<file path="config.mk">
export PLATFORM = ihp-sg13g2
export DESIGN_NAME = calc_result_acc_v_flat
export DESIGN_NICKNAME = d
export VERILOG_FILES = /design/src/rtl/calc_result_acc_v_pkg.sv /design/src/rtl/calc_result_acc_v_if.sv /design/src/rtl/calc_result_acc_v_sat_add.sv /design/src/rtl/calc_result_acc_v.sv /design/src/flat_wrapper.sv
export SDC_FILE = /design/constraint.sdc
export NUM_CORES = 1
export LEC_CHECK = 0
export BUFFER_PORTS_ARGS = -buffer_cell sg13g2_buf_4
export CAP_MARGIN = 0
export CORE_UTILIZATION = 52
export CTS_CLUSTER_DIAMETER = 30
export CTS_CLUSTER_SIZE = 7
export DETAILED_ROUTE_END_ITERATION = 8
export PLACE_DENSITY = 0.71
export SYNTH_ARGS = -nofsm -noshare
export SYNTH_HDL_FRONTEND = slang
export SYNTH_HIERARCHICAL = 1
export SYNTH_SLANG_ARGS = --single-unit
</file>
<file path="constraint.sdc">
create_clock -name i_clk -period 1.9 [get_ports i_clk]
set_clock_uncertainty 0.1 [all_clocks]
set_input_delay 0.19 -clock i_clk [delete_from_list [all_inputs] [get_ports i_clk]]
set_output_delay 0.19 -clock i_clk [all_outputs]
set_load 0.1 [all_outputs]
</file>
<file path="src/rtl/calc_result_acc_v_pkg.sv">
// Shared constants and state encoding for the calculator result accumulator.
package calc_pkg;

   localparam int DATA_W = 9;
   localparam int ACC_W  = 12;
   localparam int CNT_W  = 4;

   typedef enum logic [1:0] {
      IDLE  = 2'b00,
      ACCUM = 2'b01,
      HOLD  = 2'b10
   } state_t;

   localparam logic signed [ACC_W-1:0] SAT_MAX = {1'b0, {(ACC_W-1){1'b1}}};
   localparam logic signed [ACC_W-1:0] SAT_MIN = {1'b1, {(ACC_W-1){1'b0}}};

endpackage

</file>
<file path="src/rtl/calc_result_acc_v_if.sv">
// Sample-in / statistics-out handshake bundle; master is the upstream/downstream side, slave the accumulator.
interface calc_result_acc_v_if #(
   parameter int DATA_W = calc_pkg::DATA_W,
   parameter int ACC_W  = calc_pkg::ACC_W,
   parameter int CNT_W  = calc_pkg::CNT_W
);

   logic                     i_clear;
   logic                     i_valid;
   logic                     o_ready;
   logic signed [DATA_W-1:0] i_fs;
   logic [CNT_W-1:0]         i_len;
   logic                     o_valid;
   logic                     i_ready;
   logic signed [ACC_W-1:0]  o_sum;
   logic signed [DATA_W-1:0] o_min;
   logic signed [DATA_W-1:0] o_max;
   logic [CNT_W:0]           o_count;
   logic                     o_sat;

   modport master (
      output i_clear, i_valid, i_fs, i_len, i_ready,
      input  o_ready, o_valid, o_sum, o_min, o_max, o_count, o_sat
   );

   modport slave (
      input  i_clear, i_valid, i_fs, i_len, i_ready,
      output o_ready, o_valid, o_sum, o_min, o_max, o_count, o_sat
   );

endinterface

</file>
<file path="src/rtl/calc_result_acc_v_sat_add.sv">
// Combinational saturating add of a sign-extended sample into the accumulator.
module sat_add_v #(
   parameter int DATA_W = calc_pkg::DATA_W,
   parameter int ACC_W  = calc_pkg::ACC_W
) (
   input  logic signed [ACC_W-1:0]  acc,
   input  logic signed [DATA_W-1:0] sample,
   output logic signed [ACC_W-1:0]  sum,
   output logic                     overflow
);

   logic signed [ACC_W:0] wide;

   // One guard bit is enough because the sample is narrower than the accumulator.
   always_comb begin
      wide     = {acc[ACC_W-1], acc} + {{(ACC_W+1-DATA_W){sample[DATA_W-1]}}, sample};
      overflow = wide[ACC_W] != wide[ACC_W-1];
      if (!overflow)
         sum = wide[ACC_W-1:0];
      else if (wide[ACC_W])
         sum = {1'b1, {(ACC_W-1){1'b0}}};
      else
         sum = {1'b0, {(ACC_W-1){1'b1}}};
   end

endmodule

</file>
<file path="src/rtl/calc_result_acc_v.sv">
// Frame accumulator: saturating sum, min/max and count over N samples, held until downstream takes it.
module calc_result_acc_v #(
   parameter int DATA_W = calc_pkg::DATA_W,
   parameter int ACC_W  = calc_pkg::ACC_W,
   parameter int CNT_W  = calc_pkg::CNT_W
) (
   input logic               i_clk,
   input logic               i_rst_n,
   calc_result_acc_v_if.slave bus
);

   import calc_pkg::*;

   state_t                   state;
   state_t                   next_state;
   logic signed [ACC_W-1:0]  sum_q;
   logic signed [ACC_W-1:0]  sum_add;
   logic                     add_ovf;
   logic signed [DATA_W-1:0] min_q;
   logic signed [DATA_W-1:0] max_q;
   logic [CNT_W:0]           count_q;
   logic [CNT_W:0]           len_q;
   logic [CNT_W:0]           len_first;
   logic                     sat_q;
   logic                     accept;

   assign accept    = bus.i_valid && bus.o_ready;
   assign len_first = (bus.i_len == '0) ? {1'b1, {CNT_W{1'b0}}} : {1'b0, bus.i_len};

   sat_add_v #(.DATA_W(DATA_W), .ACC_W(ACC_W)) u_sat_add (
      .acc      (sum_q),
      .sample   (bus.i_fs),
      .sum      (sum_add),
      .overflow (add_ovf)
   );

   always_ff @(posedge i_clk or negedge i_rst_n) begin
      if (!i_rst_n)
         state <= IDLE;
      else
         state <= next_state;
   end

   always_comb begin
      next_state = state;
      if (bus.i_clear) begin
         next_state = IDLE;
      end else begin
         case (state)
            IDLE:    if (accept)
                        next_state = (len_first == {{CNT_W{1'b0}}, 1'b1}) ? HOLD : ACCUM;
            ACCUM:   if (accept && ((count_q + 1'b1) == len_q))
                        next_state = HOLD;
            HOLD:    if (bus.i_ready)
                        next_state = IDLE;
            default: next_state = IDLE;
         endcase
      end
   end

   always_comb begin
      bus.o_ready = (state != HOLD);
      bus.o_valid = (state == HOLD);
   end

   // Statistics only move on an accepted sample; HOLD never accepts, so they stay stable there.
   always_ff @(posedge i_clk or negedge i_rst_n) begin
      if (!i_rst_n) begin
         sum_q   <= '0;
         min_q   <= '0;
         max_q   <= '0;
         count_q <= '0;
         len_q   <= '0;
         sat_q   <= 1'b0;
      end else if (bus.i_clear) begin
         sum_q   <= '0;
         min_q   <= '0;
         max_q   <= '0;
         count_q <= '0;
         len_q   <= '0;
         sat_q   <= 1'b0;
      end else if (accept) begin
         if (state == IDLE) begin
            sum_q   <= {{(ACC_W-DATA_W){bus.i_fs[DATA_W-1]}}, bus.i_fs};
            min_q   <= bus.i_fs;
            max_q   <= bus.i_fs;
            count_q <= {{CNT_W{1'b0}}, 1'b1};
            len_q   <= len_first;
            sat_q   <= 1'b0;
         end else begin
            sum_q   <= sum_add;
            sat_q   <= sat_q | add_ovf;
            count_q <= count_q + 1'b1;
            if (bus.i_fs < min_q)
               min_q <= bus.i_fs;
            if (bus.i_fs > max_q)
               max_q <= bus.i_fs;
         end
      end
   end

   assign bus.o_sum   = sum_q;
   assign bus.o_min   = min_q;
   assign bus.o_max   = max_q;
   assign bus.o_count = count_q;
   assign bus.o_sat   = sat_q;

endmodule

</file>
<file path="src/flat_wrapper.sv">
// flat-port wrapper written by rule: the top's interface ports become plain ports
module calc_result_acc_v_flat import calc_pkg::*;
#(
   parameter int DATA_W = calc_pkg::DATA_W,
   parameter int ACC_W  = calc_pkg::ACC_W,
   parameter int CNT_W  = calc_pkg::CNT_W
)
  (i_clk, i_rst_n, bus_i_clear, bus_i_valid, bus_i_fs, bus_i_len, bus_i_ready, bus_o_ready, bus_o_valid, bus_o_sum, bus_o_min, bus_o_max, bus_o_count, bus_o_sat);
  calc_result_acc_v_if #(.DATA_W(DATA_W), .ACC_W(ACC_W), .CNT_W(CNT_W)) bus_i ();
  input logic i_clk;
  input logic i_rst_n;
  input wire logic [$bits(bus_i.i_clear)-1:0] bus_i_clear;
  input wire logic [$bits(bus_i.i_valid)-1:0] bus_i_valid;
  input wire logic [$bits(bus_i.i_fs)-1:0] bus_i_fs;
  input wire logic [$bits(bus_i.i_len)-1:0] bus_i_len;
  input wire logic [$bits(bus_i.i_ready)-1:0] bus_i_ready;
  output wire logic [$bits(bus_i.o_ready)-1:0] bus_o_ready;
  output wire logic [$bits(bus_i.o_valid)-1:0] bus_o_valid;
  output wire logic [$bits(bus_i.o_sum)-1:0] bus_o_sum;
  output wire logic [$bits(bus_i.o_min)-1:0] bus_o_min;
  output wire logic [$bits(bus_i.o_max)-1:0] bus_o_max;
  output wire logic [$bits(bus_i.o_count)-1:0] bus_o_count;
  output wire logic [$bits(bus_i.o_sat)-1:0] bus_o_sat;
  assign bus_i.i_clear = bus_i_clear;
  assign bus_i.i_valid = bus_i_valid;
  assign bus_i.i_fs = bus_i_fs;
  assign bus_i.i_len = bus_i_len;
  assign bus_i.i_ready = bus_i_ready;
  assign bus_o_ready = bus_i.o_ready;
  assign bus_o_valid = bus_i.o_valid;
  assign bus_o_sum = bus_i.o_sum;
  assign bus_o_min = bus_i.o_min;
  assign bus_o_max = bus_i.o_max;
  assign bus_o_count = bus_i.o_count;
  assign bus_o_sat = bus_i.o_sat;
  calc_result_acc_v #(.DATA_W(DATA_W), .ACC_W(ACC_W), .CNT_W(CNT_W)) u_core (.i_clk(i_clk), .i_rst_n(i_rst_n), .bus(bus_i));
endmodule
</file>
---- Word-level counts from Yosys, hierarchy flattened ----
Index checks and enable logic that the tools add are counted.
word-level totals
  bits in registers ....................... 43
  bits of input ports ..................... 18
  output and inout port bits .............. 38
  logic and storage cells ................. 62
operators by class
  $add $sub $neg .......................... 2
  magnitude comparators ................... 2
  eq/ne operators ......................... 9
  multiplexer cells ....................... 29
  bitwise operators ....................... 1
  reductions and logical operators ........ 12
operators by type and width
  kind                                            count
  2-to-1 mux 9 bit                                8
  2-to-1 mux 12 bit                               5
  2-to-1 mux 5 bit                                7
  adder 12 x 9 -> 13 bit                          1
  2-to-1 mux 2 bit                                5
  > comparator 9 bit                              1
  less-than comparator 9 bit                      1
  != test 3 x 2 -> 1 bit (second input constant)  2
  case mux 2 bit (3 select lines)                 1
  AND reduction 2 bit                             3
  nonzero test 3 bit                              2
  adder 5 x 1 -> 5 bit (second input constant)    1
  == test 5 x 1 -> 1 bit (second input constant)  1
  == test 5 bit                                   1
  logical NOT 4 bit                               1
  nonzero test 2 bit                              2
  2-to-1 mux 1 bit                                3
  != test 3 bit (second input constant)           1
  AND reduction 3 bit                             1
  == test 2 x 1 -> 1 bit (second input constant)  1
  == test 2 bit (second input constant)           1
  logical AND 1 bit                               2
  logical NOT 2 bit                               1
  != test 2 bit (second input constant)           1
  other kinds (2)                                 2

---- Longest topological paths before layout ----
Gate-level depths: netlist of run 1.
  depth after elaboration ................. 7
  depth in mapped cells ................... 10
  mapped depth without buffers ............ 9

---- Cells and area by module ----
The synthesis of run 1 kept the hierarchy.
by module, submodules not included
  module             times used  cells an instance  area an instance (um^2)
  calc_result_acc_v  1           258                4,254.2
  sat_add_v          1           100                1,088.6

---- Worst setup path before layout of run 1 ----
Ideal clock, no wire load.
  path type ............................... register to register
  start ................................... register u_core.sum_q[1], in the netlist u_core/bus.o_sum[1]
  end ..................................... register u_core.sum_q[0], in the netlist u_core/bus.o_sum[0]
  setup time .............................. 0.128 ns
  arrival time ............................ 1.882 ns
  data required time ...................... 1.672 ns
  slack ................................... -0.210 ns
  stages on the path, launching flop included .. 11
  buffers on the path ..................... 1
  clock period less this slack ............ 2.110 ns
  cell sequence ........................... dfrbpq_1 > a22oi_1 > or4_1 > a21o_1 > a221oi_1 > a21o_2 > nand3_1 > buf_4 > a21oi_2 > a22oi_1 > o21ai_1
between the ends
  cells in the longest elaborated chain, start to end .. 6
  elaborated cells on any way between the ends .. 7
RTL lines
  item                                                line                                                              source
  start, declared                                     calc_result_acc_v.sv:16                                           logic signed [ACC_W-1:0] sum_q;
  start signal, assigned                              calc_result_acc_v.sv:84                                           sum_q <= {{(ACC_W-DATA_W){bus.i_fs[DATA_W-1]}}, bus.i_fs};
  start signal, assigned                              calc_result_acc_v.sv:91                                           sum_q <= sum_add;
  adder 12 x 9 -> 13 bit (*)                          calc_result_acc_v_sat_add.sv:16                                   wide = {acc[ACC_W-1], acc} + {{(ACC_W+1-DATA_W){sample[DATA_W-1]}}, sample};
  2-to-1 mux 12 bit or != test 1 bit (tied branches)  calc_result_acc_v_sat_add.sv:20, calc_result_acc_v_sat_add.sv:17
  2-to-1 mux 12 bit (*)                               calc_result_acc_v_sat_add.sv:18                                   if (!overflow)
  named net u_core.sum_add[0]                         calc_result_acc_v.sv:17                                           logic signed [ACC_W-1:0] sum_add;
  2-to-1 mux 12 bit (*)                               calc_result_acc_v.sv:83                                           if (state == IDLE) begin
  2-to-1 mux 12 bit (*)                               calc_result_acc_v.sv:82                                           end else if (accept) begin
  2-to-1 mux 12 bit (*)                               calc_result_acc_v.sv:75                                           end else if (bus.i_clear) begin
The timed path passes the listed nets; every way through them passes the cells marked *. The select of a mux whose other input is x is not followed.
A chain may end at the register's enable or synchronous reset.

---- Final worst setup path of run 1 ----
  start ................................... register u_core.sum_q[2], in the netlist u_core/bus.o_sum[2]
  end ..................................... register u_core.sum_q[1], in the netlist u_core/bus.o_sum[1]
Same word-level chain as after synthesis.

==> load_flow_metrics.sql, run 1 <==
INSERT INTO impl_metrics (metric_group, metric, value, unit) VALUES
('run_status', 'run_status', 'finished clean', ''),
('yosys', 'synth_top_flop_cell', 'sg13g2_dfrbpq_1', ''),
('yosys', 'synth.area.top_cells', 'sg13g2_dfrbpq_1 39%, sg13g2_o21ai_1 7.0%, sg13g2_mux2_1 6.8%', ''),
('clocking', 'htreeDepth', '3', ''),
('critical_path', 'required', '1.91', 'ns'),
('die', 'die_h', '136', 'um'),
('place', 'finalWeightedCongestion', '0.482', ''),
('critical_path', 'reg2reg_slack', '0.12', 'ns'),
('clocking', 'cts_tree', 'done', ''),
('critical_path', 'setup.worst_path.start_class', 'flop', ''),
('timing', 'worst_slew_margin_rel', '83.9', '%'),
('global_routing', 'antenna_found_initial', '0', ''),
('place', 'detailedPlace.worstSlack', '0.0716', 'ns'),
('yosys', 'synth.most_common_cell', 'sg13g2_dfrbpq_1', ''),
('drt', 'route.detailed.vias_per_inst', '6.19', ''),
('power', 'p_sw_share', '33.4', '%'),
('timing', 'timing_worst_slew_pin_value', '0.404', 'ns'),
('drt', 'antenna_violating_nets_post_route', '0', ''),
('critical_path', 'critical_path.n_buffers_inverters', '1', ''),
('critical_path', 'critical-path-slowest-cell', 'sg13g2_or4_1', ''),
('min_path', 'worstHoldEndpoint', 'u_core/len_q[3]', ''),
('timing', 'timing.final.crit_period', '1.78', 'ns'),
('drt', 'initialDrtViolationCount', '204', ''),
('final_layout', 'design_area', '0.00650', 'mm^2'),
('timing', 'max_fanout_violation_count', '0', ''),
('power', 'comb_power_share', '34.5', '%'),
('critical_path', 'end_kind', 'flop', ''),
('yosys', 'synth_simple_gate_area_share', '23.5', '%'),
('global_routing', 'grt_first_pass_wirelength', '17.8', 'mm'),
('timing', 'report.final.hold_viol_count', '0', ''),
('clocking', 'clock_sinks', '43', ''),
('min_path', 'hold_path.startpoint', 'bus_i_len[3]', ''),
('power', 'leakagePower', '250', 'nW'),
('yosys', 'ys_top_cells_by_count', '43 x sg13g2_dfrbpq_1, 41 x sg13g2_o21ai_1, 32 x sg13g2_nand2_1', ''),
('critical_path', 'critical_path.max_stage_delay', '0.25', 'ns'),
('place', 'dp_hpwl', '8.77', 'mm'),
('die', 'num_rows', '26', ''),
('clocking', 'cts_root_buffer', 'sg13g2_buf_4', ''),
('critical_path', 'timing.critical_path.mode_cell', 'sg13g2_o21ai_1', ''),
('clocking', 'inserted_clock_buffers', '9', ''),
('timing', 'hold-worst-slack', '0.0308', 'ns'),
('die', 'core_region_area', '0.00991', 'mm^2'),
('final_layout', 'final_layout_size_suffix_gt1_share', '19.9', '%'),
('yosys', 'ys.warnings.count', '5', ''),
('yosys', 'synth_comb_area_leader', 'simple AND/OR/NAND/NOR gates', ''),
('critical_path', 'timing.reg2reg.worst_path_depth', '10', ''),
('yosys', 'postSynthAreaPerCell', '14.9', 'um^2'),
('power', 'internal-power', '0.00189', 'W'),
('clocking', 'clk-insertion-delay-late', '0.24', 'ns'),
('final_layout', 'finish.net_count', '467', ''),
('critical_path', 'r2r_end', 'u_core/bus.o_sum[1]', ''),
('drt', 'drt-total-wl', '11.1', 'mm'),
('yosys', 'mappedNetlistArea', '0.00534', 'mm^2'),
('yosys', 'count_of_mapped_cells_out_of_synthesis', '358', ''),
('critical_path', 'path_delay_family', 'compound AO/OA/AOI/OAI gates', ''),
('critical_path', 'r2r_start', 'u_core/bus.o_sum[2]', ''),
('die', 'n_tap_cell', '0', ''),
('run', 'timing.max_cap.violations', '0', ''),
('timing', 'period_share', '93.9', '%'),
('critical_path', 'timing.critical_path.cells', 'nor2_2, or4_1, a21o_1, a221oi_1, nor4_2, and3_1, buf_2, o21ai_1, a22oi_1, o21ai_1', ''),
('power', 'max-vdd-ir-drop', '3510', 'uV'),
('global_routing', 'grt_start_max_net_pins', '9', ''),
('power', 'power_switching', '0.000951', 'W'),
('critical_path', 'worst-endpoint-arrival', '1.79', 'ns'),
('yosys', 'synth_compound_area_share', '19.3', '%'),
('die', 'die-width', '136', 'um'),
('timing', 'setup-violations-final', '0', ''),
('timing', 'final-max-slew-violation-count', '0', ''),
('power', 'power.share.clock', '14.3', '%'),
('yosys', 'post_synth_mux_area_share', '6.79', '%'),
('clocking', 'max-clock-path-buffers', '2', '');
==> per-layer routing <==
metal	vias to the layer above	track usage [%]	routed length [um]
Metal5	-	0	15
Metal4	3	0	128
Metal3	38	13.4	4940
Metal1	1488	-	-
Metal2	1270	21.4	6020
==> worst register-to-register path, stage delays in order, from the launching register on <==
cell and delay, ns:
sg13g2_dfrbpq_2 0.24, sg13g2_nor2_2 0.04, sg13g2_or4_1 0.25, sg13g2_a21o_1 0.16
sg13g2_a221oi_1 0.19, sg13g2_nor4_2 0.09, sg13g2_and3_1 0.12, sg13g2_buf_2 0.14
sg13g2_o21ai_1 0.12, sg13g2_a22oi_1 0.09, sg13g2_o21ai_1 0.10
==> cell type report <==
| type | count | area [um^2] |
|---|---|---|
| Sequential cell | 43 | 2120 |
| Clock buffer | 9 | 131 |
| Inverter | 19 | 103 |
| Fill cell | 526 | 3410 |
| Multi-Input combinational cell | 285 | 3030 |
| Clock inverter | 5 | 27.2 |
| Timing Repair Buffer | 91 | 1090 |
==> sequential cells by signal (all words and copies together) (netlist names) <==
register            cells
u_core/bus.o_max        9
u_core/state            2
u_core/len_q            5
u_core/bus.o_sat        1
u_core/bus.o_sum       12
u_core/bus.o_min        9
u_core/bus.o_count      5
==> power by group through the flow <==
stage / registers [W] / clock network (W) / logic [W]
6_report: 0.00146 / 0.000406 / 0.000982
5_1_grt: 0.00147 / 0.000443 / 0.00104
4_1_cts: 0.00146 / 0.000409 / 0.000982
3_5_place_dp: 0.00147 / 0 / 0.000980
3_3_place_gp: 0.00147 / 0 / 0.000964
2_1_floorplan: 0.00178 / 0 / 0.000391
==> cell usage in the layout, fill, tap and decap left out <==
cell type        netlist  routed
sg13g2_nand3b_1        2       2
sg13g2_a21oi_2         3       3
sg13g2_nor2_2          4       4
sg13g2_o21ai_1        41      41
sg13g2_inv_1          19      24
sg13g2_a221oi_1       10      10
sg13g2_nor2_1         19      19
sg13g2_a21o_1          8       8
sg13g2_a21oi_1        20      20
sg13g2_mux2_1         20      20
sg13g2_buf_4           3      65
sg13g2_nor4_2          1       1
sg13g2_and2_1          4       4
sg13g2_nor3_1          8       8
sg13g2_nand4_1         3       3
sg13g2_nand2_1        32      32
sg13g2_nor2b_1        14      14
sg13g2_dfrbpq_2        0       7
sg13g2_buf_8           0       1
sg13g2_nand2b_1       20      20
sg13g2_and4_1          1       1
sg13g2_xnor2_1        16      16
sg13g2_and3_1          4       4
sg13g2_nor4_1          3       3
sg13g2_or2_1           5       5
sg13g2_dfrbpq_1       43      36
sg13g2_or4_1           1       1
sg13g2_buf_1           7      32
sg13g2_xor2_1         10      10
sg13g2_buf_2           1       2
sg13g2_nor2b_2         3       3
sg13g2_and2_2          1       1
sg13g2_nand3_1        13      13
sg13g2_a22oi_1        16      16
sg13g2_or2_2           2       2
sg13g2_a21o_2          1       1
==> stage by stage <==
step           std cells  util (%)  power [W]
6_report             452      65.6    0.00285
5_1_grt              452      65.6    0.00296
2_1_floorplan        358         -    0.00217
3_5_place_dp         435      63.7    0.00245
3_3_place_gp         435      63.7    0.00244
4_1_cts              449      65.3    0.00285
==> worst max path at each step <==
stage	start	endpoint	slack, ns	cells after the start
2_1_floorplan	u_core/bus.o_sum[1]	u_core/bus.o_sum[0]	0.0003	10
6_report	u_core/bus.o_sum[2]	u_core/bus.o_sum[1]	0.12	10
3_5_place_dp	bus_i_fs[1]	u_core/bus.o_sum[1]	0.07	11
3_3_place_gp	bus_i_fs[3]	u_core/bus.o_sum[2]	0.09	11
4_1_cts	u_core/bus.o_sum[1]	u_core/bus.o_sum[1]	0.09	10
5_1_grt	u_core/bus.o_sum[1]	u_core/bus.o_sum[7]	0.007	10
==> cells by family (layout without fill, tap and decap cells) <==
kind of cell              Yosys count  in the layout
buffers and inverters              30            124
and+or+nand+nor                   140            140
AOI/OAI and AO/OA                  99             99
xor gates and xnor gates           26             26
muxes                              20             20
DFF                                43             43
==> what timing repair did <==
item	CTS	global route
endpoints found under the setup margin	0	8
setup buffers	0	3
endpoints found under the hold margin	0	0
resized for setup	0	1
(Power assumes the default switching activity.)
==> inputs of run 2 (changes only) <==
Settings changed: CELL_PAD_IN_SITES_DETAIL_PLACEMENT from default to 0, CELL_PAD_IN_SITES_GLOBAL_PLACEMENT from default to 2, CORE_UTILIZATION 52 to 37, PLACE_DENSITY 0.71 to 0.78.
==> load_flow_metrics.sql, run 2 (same netlist as run 1, synthesis figures left out) <==
INSERT INTO impl_metrics (metric_group, metric, value, unit) VALUES
('run_status', 'run_status', 'finished clean', ''),
('global_routing', 'grt_first_pass_wirelength', '18.2', 'mm'),
('clocking', 'clkSlewWorstSetupHoldPaths', '0.05', 'ns'),
('final_layout', 'antenna-diode-count', '0', ''),
('critical_path', 'end_kind', 'flop', ''),
('power', 'max-vdd-ir-drop', '10100', 'uV'),
('clocking', 'max-clock-path-buffers', '2', ''),
('critical_path', 'setup.worst_path.start_class', 'flop', ''),
('clocking', 'cts_root_buffer', 'sg13g2_buf_4', ''),
('clocking', 'htreeDepth', '3', ''),
('final_layout', 'layout.cells.most_common', 'sg13g2_buf_4', ''),
('critical_path', 'reg2reg_slack', '0.04', 'ns'),
('drt', 'wl_metal2', '5.99', 'mm'),
('power', 'power_density', '432', 'mW/mm^2'),
('place', 'dp_hpwl', '9.01', 'mm'),
('place', 'port-buffer-count', '55', ''),
('critical_path', 'worst-endpoint-arrival', '1.86', 'ns'),
('final_layout', 'flow.area_growth_from_synthesis', '23.1', '%'),
('timing', 'worst_slew_margin_rel', '85.6', '%'),
('clocking', 'cts_tree', 'done', ''),
('timing', 'timing.final.crit_period', '1.86', 'ns'),
('final_layout', 'final_layout_size_suffix_gt1_share', '19.8', '%'),
('critical_path', 'path_class', 'reg -> reg', ''),
('die', 'starting_density', '38.2', '%'),
('drt', 'drt-total-wl', '11.4', 'mm'),
('drt', 'drc', '0', ''),
('drt', 'firstDrtPassIters', '6', ''),
('die', 'num_rows', '31', ''),
('timing', 'max_fanout_violation_count', '0', ''),
('global_routing', 'via_count_of_the_first_global_routing_pass', '2881', ''),
('drt', 'detailroute.wirelength.metal3', '5.38', 'mm'),
('timing', 'max_frequency', '539', 'MHz'),
('min_path', 'worstHoldEndpoint', 'u_core/len_q[2]', ''),
('global_routing', 'grt_start_max_net_pins', '9', ''),
('critical_path', 'r2r_start', 'u_core/bus.o_sum[1]', ''),
('timing', 'final-max-slew-violation-count', '0', ''),
('global_routing', 'grt_remaining_overflow', '0', ''),
('die', 'die_area', '0.0241', 'mm^2'),
('run', 'timing.max_cap.violations', '0', ''),
('die', 'n_tap_cell', '0', ''),
('timing', 'report.final.hold_viol_count', '0', ''),
('min_path', 'hold_depth', '3', ''),
('clocking', 'clk-insertion-delay-late', '0.24', 'ns'),
('die', 'core_region_area', '0.0140', 'mm^2'),
('critical_path', 'r2r_end', 'u_core/bus.o_sum[5]', ''),
('min_path', 'hold_path.startpoint', 'bus_i_len[2]', ''),
('final_layout', 'largest_register_ffs', '12', ''),
('final_layout', 'post_route_utilization', '47.0', '%'),
('die', 'die_h', '155', 'um'),
('drt', 'initialDrtViolationCount', '165', ''),
('drt', 'antenna_violating_nets_post_route', '0', ''),
('drt', 'route.metal4.wl', '39', 'um'),
('clocking', 'inserted_clock_buffers', '9', ''),
('final_layout', 'finish.net_count', '479', ''),
('power', 'leakagePower', '495', 'nW'),
('global_routing', 'grt_util_all_layers', '6.55', '%'),
('die', 'die-width', '155', 'um'),
('final_layout', 'layout_common_cells', '66 x sg13g2_buf_4, 42 x sg13g2_buf_1, 41 x sg13g2_o21ai_1, 36 x sg13g2_dfrbpq_1, 32 x sg13g2_nand2_1', ''),
('drt', 'routed-via-count', '2766', ''),
('timing', 'period_share', '97.7', '%'),
('drt', 'wl_per_cell', '24.6', 'um'),
('timing', 'timing_worst_slew_pin_value', '0.361', 'ns'),
('global_routing', 'antenna_found_initial', '0', ''),
('timing', 'setup-violations-final', '0', ''),
('critical_path', 'required', '1.91', 'ns'),
('drt', 'route.detailed.vias_per_inst', '5.96', ''),
('critical_path', 'timing.reg2reg.worst_path_depth', '11', ''),
('min_path', 'holdCritPathClass', 'in -> reg', ''),
('place', 'finalWeightedCongestion', '0.496', ''),
('die', 'boundaryPins', '56', ''),
('final_layout', 'stdcell_count', '464', ''),
('clocking', 'clock_sinks', '43', ''),
('place', 'placed_instances', '435', ''),
('critical_path', 'crit_path_max_fanout', '8', ''),
('timing', 'rsz_0062_raised_after_global_routing', 'yes', '');
-- run 2: how the worst max path moves through the flow --
stage / start / end / slack, ns
after floorplan: u_core/bus.o_sum[1] / u_core/bus.o_sum[0] / 0.0003
after global placement: bus_i_fs[3] / u_core/bus.o_sum[0] / 0.03
after detailed placement: bus_i_fs[3] / u_core/bus.o_sum[0] / 0.02
after CTS: u_core/bus.o_sum[2] / u_core/bus.o_sum[0] / 0.04
after global routing: u_core/bus.o_sum[1] / u_core/bus.o_sum[0] / -0.06
final: u_core/bus.o_sum[1] / u_core/bus.o_sum[5] / 0.04
-- run 2: timing repair --
action | CTS | global route
hold buffers | 0 | 0
resized for setup | 0 | 2
endpoints found under the setup margin | 0 | 11
setup buffers | 0 | 15
-- run 2: final cells by class --
type | count | area (um^2)
Timing Repair Buffer | 103 | 1170
Multi-Input combinational cell | 285 | 3030
Clock buffer | 9 | 131
Sequential cell | 43 | 2120
Clock inverter | 5 | 27.2
Fill cell | 875 | 7430
Inverter | 19 | 103
-- run 2: report_power, final --
group	internal, W	switching, W
Clock	0.000182	0.000210
Sequential	0.00136	0.0000875
Combinational	0.000355	0.000642
Total	0.00190	0.000939
-- run 2: layer usage --
metal,track usage (%),part of all wire [%],vias up
Metal5,0,0,-
Metal3,11.0,47,16
Metal2,15.8,52,1246
Metal4,0,0.34,0
Metal1,-,-,1504
-- run 2: metrics by stage --
stage               hold slack (ns)  worst slack (ns)  total power, W  instance area (um^2)  TNS (ns)
CTS                          0.0207            0.0361         0.00284                  6470         0
global placement              0.199            0.0309         0.00245                  6310         0
global route                 0.0182           -0.0630         0.00297                  6580    -0.328
finish                       0.0258            0.0436         0.00284                  6580         0
detailed placement            0.207            0.0244         0.00245                  6310         0
floorplan                     0.186          0.000290         0.00217                  5360         0
-- run 2: worst max-delay path, cell delays in order, from the launching register on --
cell             delay (ns)
sg13g2_dfrbpq_2        0.21
sg13g2_a22oi_1         0.07
sg13g2_or4_1           0.24
sg13g2_a21o_1          0.15
sg13g2_buf_1           0.08
sg13g2_a221oi_1        0.21
sg13g2_nor4_2          0.10
sg13g2_and3_1          0.12
sg13g2_buf_2           0.13
sg13g2_o21ai_1         0.11
sg13g2_a22oi_1         0.09
sg13g2_o21ai_1         0.11
==> inputs of run 3 (changes only) <==
Settings changed: REMOVE_ABC_BUFFERS from default to 1.
==> load_flow_metrics.sql, run 3 (same netlist as run 1, synthesis figures left out) <==
INSERT INTO impl_metrics (metric_group, metric, value, unit) VALUES
('power', 'power_density', '435', 'mW/mm^2'),
('drt', 'wl_metal2', '6.33', 'mm'),
('final_layout', 'layout.cells.most_common', 'sg13g2_buf_4', ''),
('run_status', 'run_status', 'finished clean', ''),
('clocking', 'inserted_clock_buffers', '9', ''),
('min_path', 'holdCritPathClass', 'in -> reg', ''),
('drt', 'drt-total-wl', '11.9', 'mm'),
('drt', 'route.detailed.vias_per_inst', '6.14', ''),
('final_layout', 'antenna-diode-count', '0', ''),
('die', 'die_area', '0.0241', 'mm^2'),
('timing', 'final.setup.worst_slack', '0.100', 'ns'),
('clocking', 'max-clock-path-buffers', '2', ''),
('final_layout', 'multi_input_area', '0.00303', 'mm^2'),
('die', 'boundaryPins', '56', ''),
('critical_path', 'path_class', 'reg -> reg', ''),
('place', 'placed_instances', '442', ''),
('global_routing', 'grt_remaining_overflow', '0', ''),
('global_routing', 'antenna_found_initial', '0', ''),
('final_layout', 'ff_latch_area', '0.00211', 'mm^2'),
('critical_path', 'end_kind', 'flop', ''),
('critical_path', 'timing.critical_path.cells', 'nor2_2, or4_1, a21o_1, a221oi_1, a21o_2, nand3_1, buf_8, a21oi_2, a22oi_1, o21ai_1', ''),
('final_layout', 'layout_common_cells', '65 x sg13g2_buf_4, 43 x sg13g2_dfrbpq_1, 42 x sg13g2_buf_1, 41 x sg13g2_o21ai_1, 32 x sg13g2_nand2_1', ''),
('timing', 'timing.final.crit_period', '1.80', 'ns'),
('power', 'design_power_total', '0.00285', 'W'),
('die', 'die_h', '155', 'um'),
('clocking', 'clk-insertion-delay-late', '0.23', 'ns'),
('die', 'n_tap_cell', '0', ''),
('die', 'core_region_area', '0.0140', 'mm^2'),
('global_routing', 'via_count_of_the_first_global_routing_pass', '3057', ''),
('drt', 'initialDrtViolationCount', '126', ''),
('final_layout', 'stdcell_count', '460', ''),
('critical_path', 'crit_path_max_fanout', '8', ''),
('timing', 'max_frequency', '556', 'MHz'),
('drt', 'detailroute.wirelength.metal3', '5.44', 'mm'),
('timing', 'final-max-slew-violation-count', '0', ''),
('global_routing', 'grt_util_all_layers', '7.03', '%'),
('place', 'dp_hpwl', '9.35', 'mm'),
('timing', 'max_fanout_violation_count', '0', ''),
('final_layout', 'fillCellCount', '874', ''),
('place', 'finalWeightedCongestion', '0.486', ''),
('critical_path', 'setup.worst_path.start_class', 'flop', ''),
('clocking', 'clkSlewWorstSetupHoldPaths', '0.05', 'ns'),
('clocking', 'htreeDepth', '3', ''),
('power', 'max-vdd-ir-drop', '4420', 'uV'),
('run', 'timing.max_cap.violations', '0', ''),
('clocking', 'cts_root_buffer', 'sg13g2_buf_4', ''),
('min_path', 'hold_path.startpoint', 'bus_i_len[3]', ''),
('final_layout', 'flow.area_growth_from_synthesis', '22.4', '%'),
('critical_path', 'r2r_start', 'u_core/bus.o_sum[3]', ''),
('drt', 'maxUsedRoutingLayer', 'Metal4', ''),
('critical_path', 'r2r_end', 'u_core/bus.o_sum[0]', ''),
('clocking', 'clock_sinks', '43', ''),
('die', 'starting_density', '38.2', '%'),
('critical_path', 'path_delay_family', 'compound AO/OA/AOI/OAI gates', ''),
('critical_path', 'worst-endpoint-arrival', '1.80', 'ns'),
('drt', 'route.metal4.wl', '141', 'um'),
('critical_path', 'required', '1.90', 'ns'),
('min_path', 'hold_depth', '3', ''),
('final_layout', 'finish.net_count', '475', ''),
('critical_path', 'critical_path.max_stage_delay', '0.23', 'ns'),
('timing', 'setup-violations-final', '0', ''),
('timing', 'timing_worst_slew_pin_value', '0.401', 'ns'),
('critical_path', 'critical_path.n_buffers_inverters', '1', ''),
('critical_path', 'timing.reg2reg.worst_path_depth', '10', ''),
('timing', 'setup-tns-final', '0', 'ns'),
('critical_path', 'critical-path-slowest-cell', 'sg13g2_dfrbpq_1', ''),
('clocking', 'cts_tree', 'done', ''),
('power', 'leakagePower', '498', 'nW'),
('global_routing', 'grt_start_max_net_pins', '9', ''),
('die', 'die-width', '155', 'um'),
('place', 'port-buffer-count', '55', ''),
('die', 'num_rows', '31', ''),
('timing', 'period_share', '94.7', '%'),
('drt', 'wl_per_cell', '25.9', 'um'),
('final_layout', 'largest_register_ffs', '12', ''),
('place', 'detailedPlace.worstSlack', '0.0276', 'ns'),
('clocking', 'hold_buffers', '0', ''),
('drt', 'drc', '0', ''),
('final_layout', 'final_layout_size_suffix_gt1_share', '17.6', '%'),
('drt', 'firstDrtPassIters', '5', ''),
('drt', 'routed-via-count', '2825', ''),
('timing', 'report.final.hold_viol_count', '0', ''),
('timing', 'worst_slew_margin_rel', '84.0', '%'),
('critical_path', 'reg2reg_slack', '0.10', 'ns'),
('min_path', 'worstHoldEndpoint', 'u_core/len_q[3]', ''),
('global_routing', 'grt_first_pass_wirelength', '19.3', 'mm'),
('drt', 'antenna_violating_nets_post_route', '0', '');
run 3: tightest hold or removal path, stage by stage:
cell            delay [ns]
sg13g2_buf_4          0.06
sg13g2_nand3_1        0.04
sg13g2_a21oi_1        0.05
run 3: how the worst max path moves through the flow:
stage                     endpoint           startpoint  cells past startpoint
6_report       u_core/bus.o_sum[0]  u_core/bus.o_sum[3]                     10
5_1_grt        u_core/bus.o_sum[1]  u_core/bus.o_sum[3]                     10
4_1_cts        u_core/bus.o_sum[2]  u_core/bus.o_sum[3]                     10
3_5_place_dp   u_core/bus.o_sum[3]          bus_i_fs[3]                     11
3_3_place_gp   u_core/bus.o_sum[8]          bus_i_fs[2]                     11
2_1_floorplan  u_core/bus.o_sum[0]  u_core/bus.o_sum[1]                      9
run 3: cell type report:
type	instances	share of cell area, %
repair buffers	99	17.5
multi-input cells	285	46.3
inverters	19	1.58
flip-flops and latches	43	32.2
clock buffers	9	2.00
clock inverters	5	0.416
run 3: power breakdown:
| group | total, W | internal, W | switching, W |
|---|---|---|---|
| logic | 0.000990 | 0.000349 | 0.000641 |
| clock network | 0.000412 | 0.000182 | 0.000229 |
| registers | 0.00144 | 0.00136 | 0.0000852 |
| total | 0.00285 | 0.00189 | 0.000956 |
run 3: what timing repair did:
action	4_1_cts	5_1_grt
setup buffers	0	4
gates resized for setup	0	1
setup endpoints to repair	0	9
run 3: routing by layer:
metal,track usage [%],up-vias
Metal1,-,1493
Metal2,17.7,1305
Metal3,11.1,27
Metal4,0,0
Metal5,0,-
run 3: metrics by stage:
stage / hold WS [ns] / instance area (um^2) / utilization, %
after floorplan: 0.143 / 5240 / -
after detailed placement: 0.198 / 6340 / 45.3
final: 0.0380 / 6540 / 46.7
after CTS: 0.0213 / 6500 / 46.4
after global routing: 0.0102 / 6540 / 46.7
after global placement: 0.198 / 6340 / 45.3
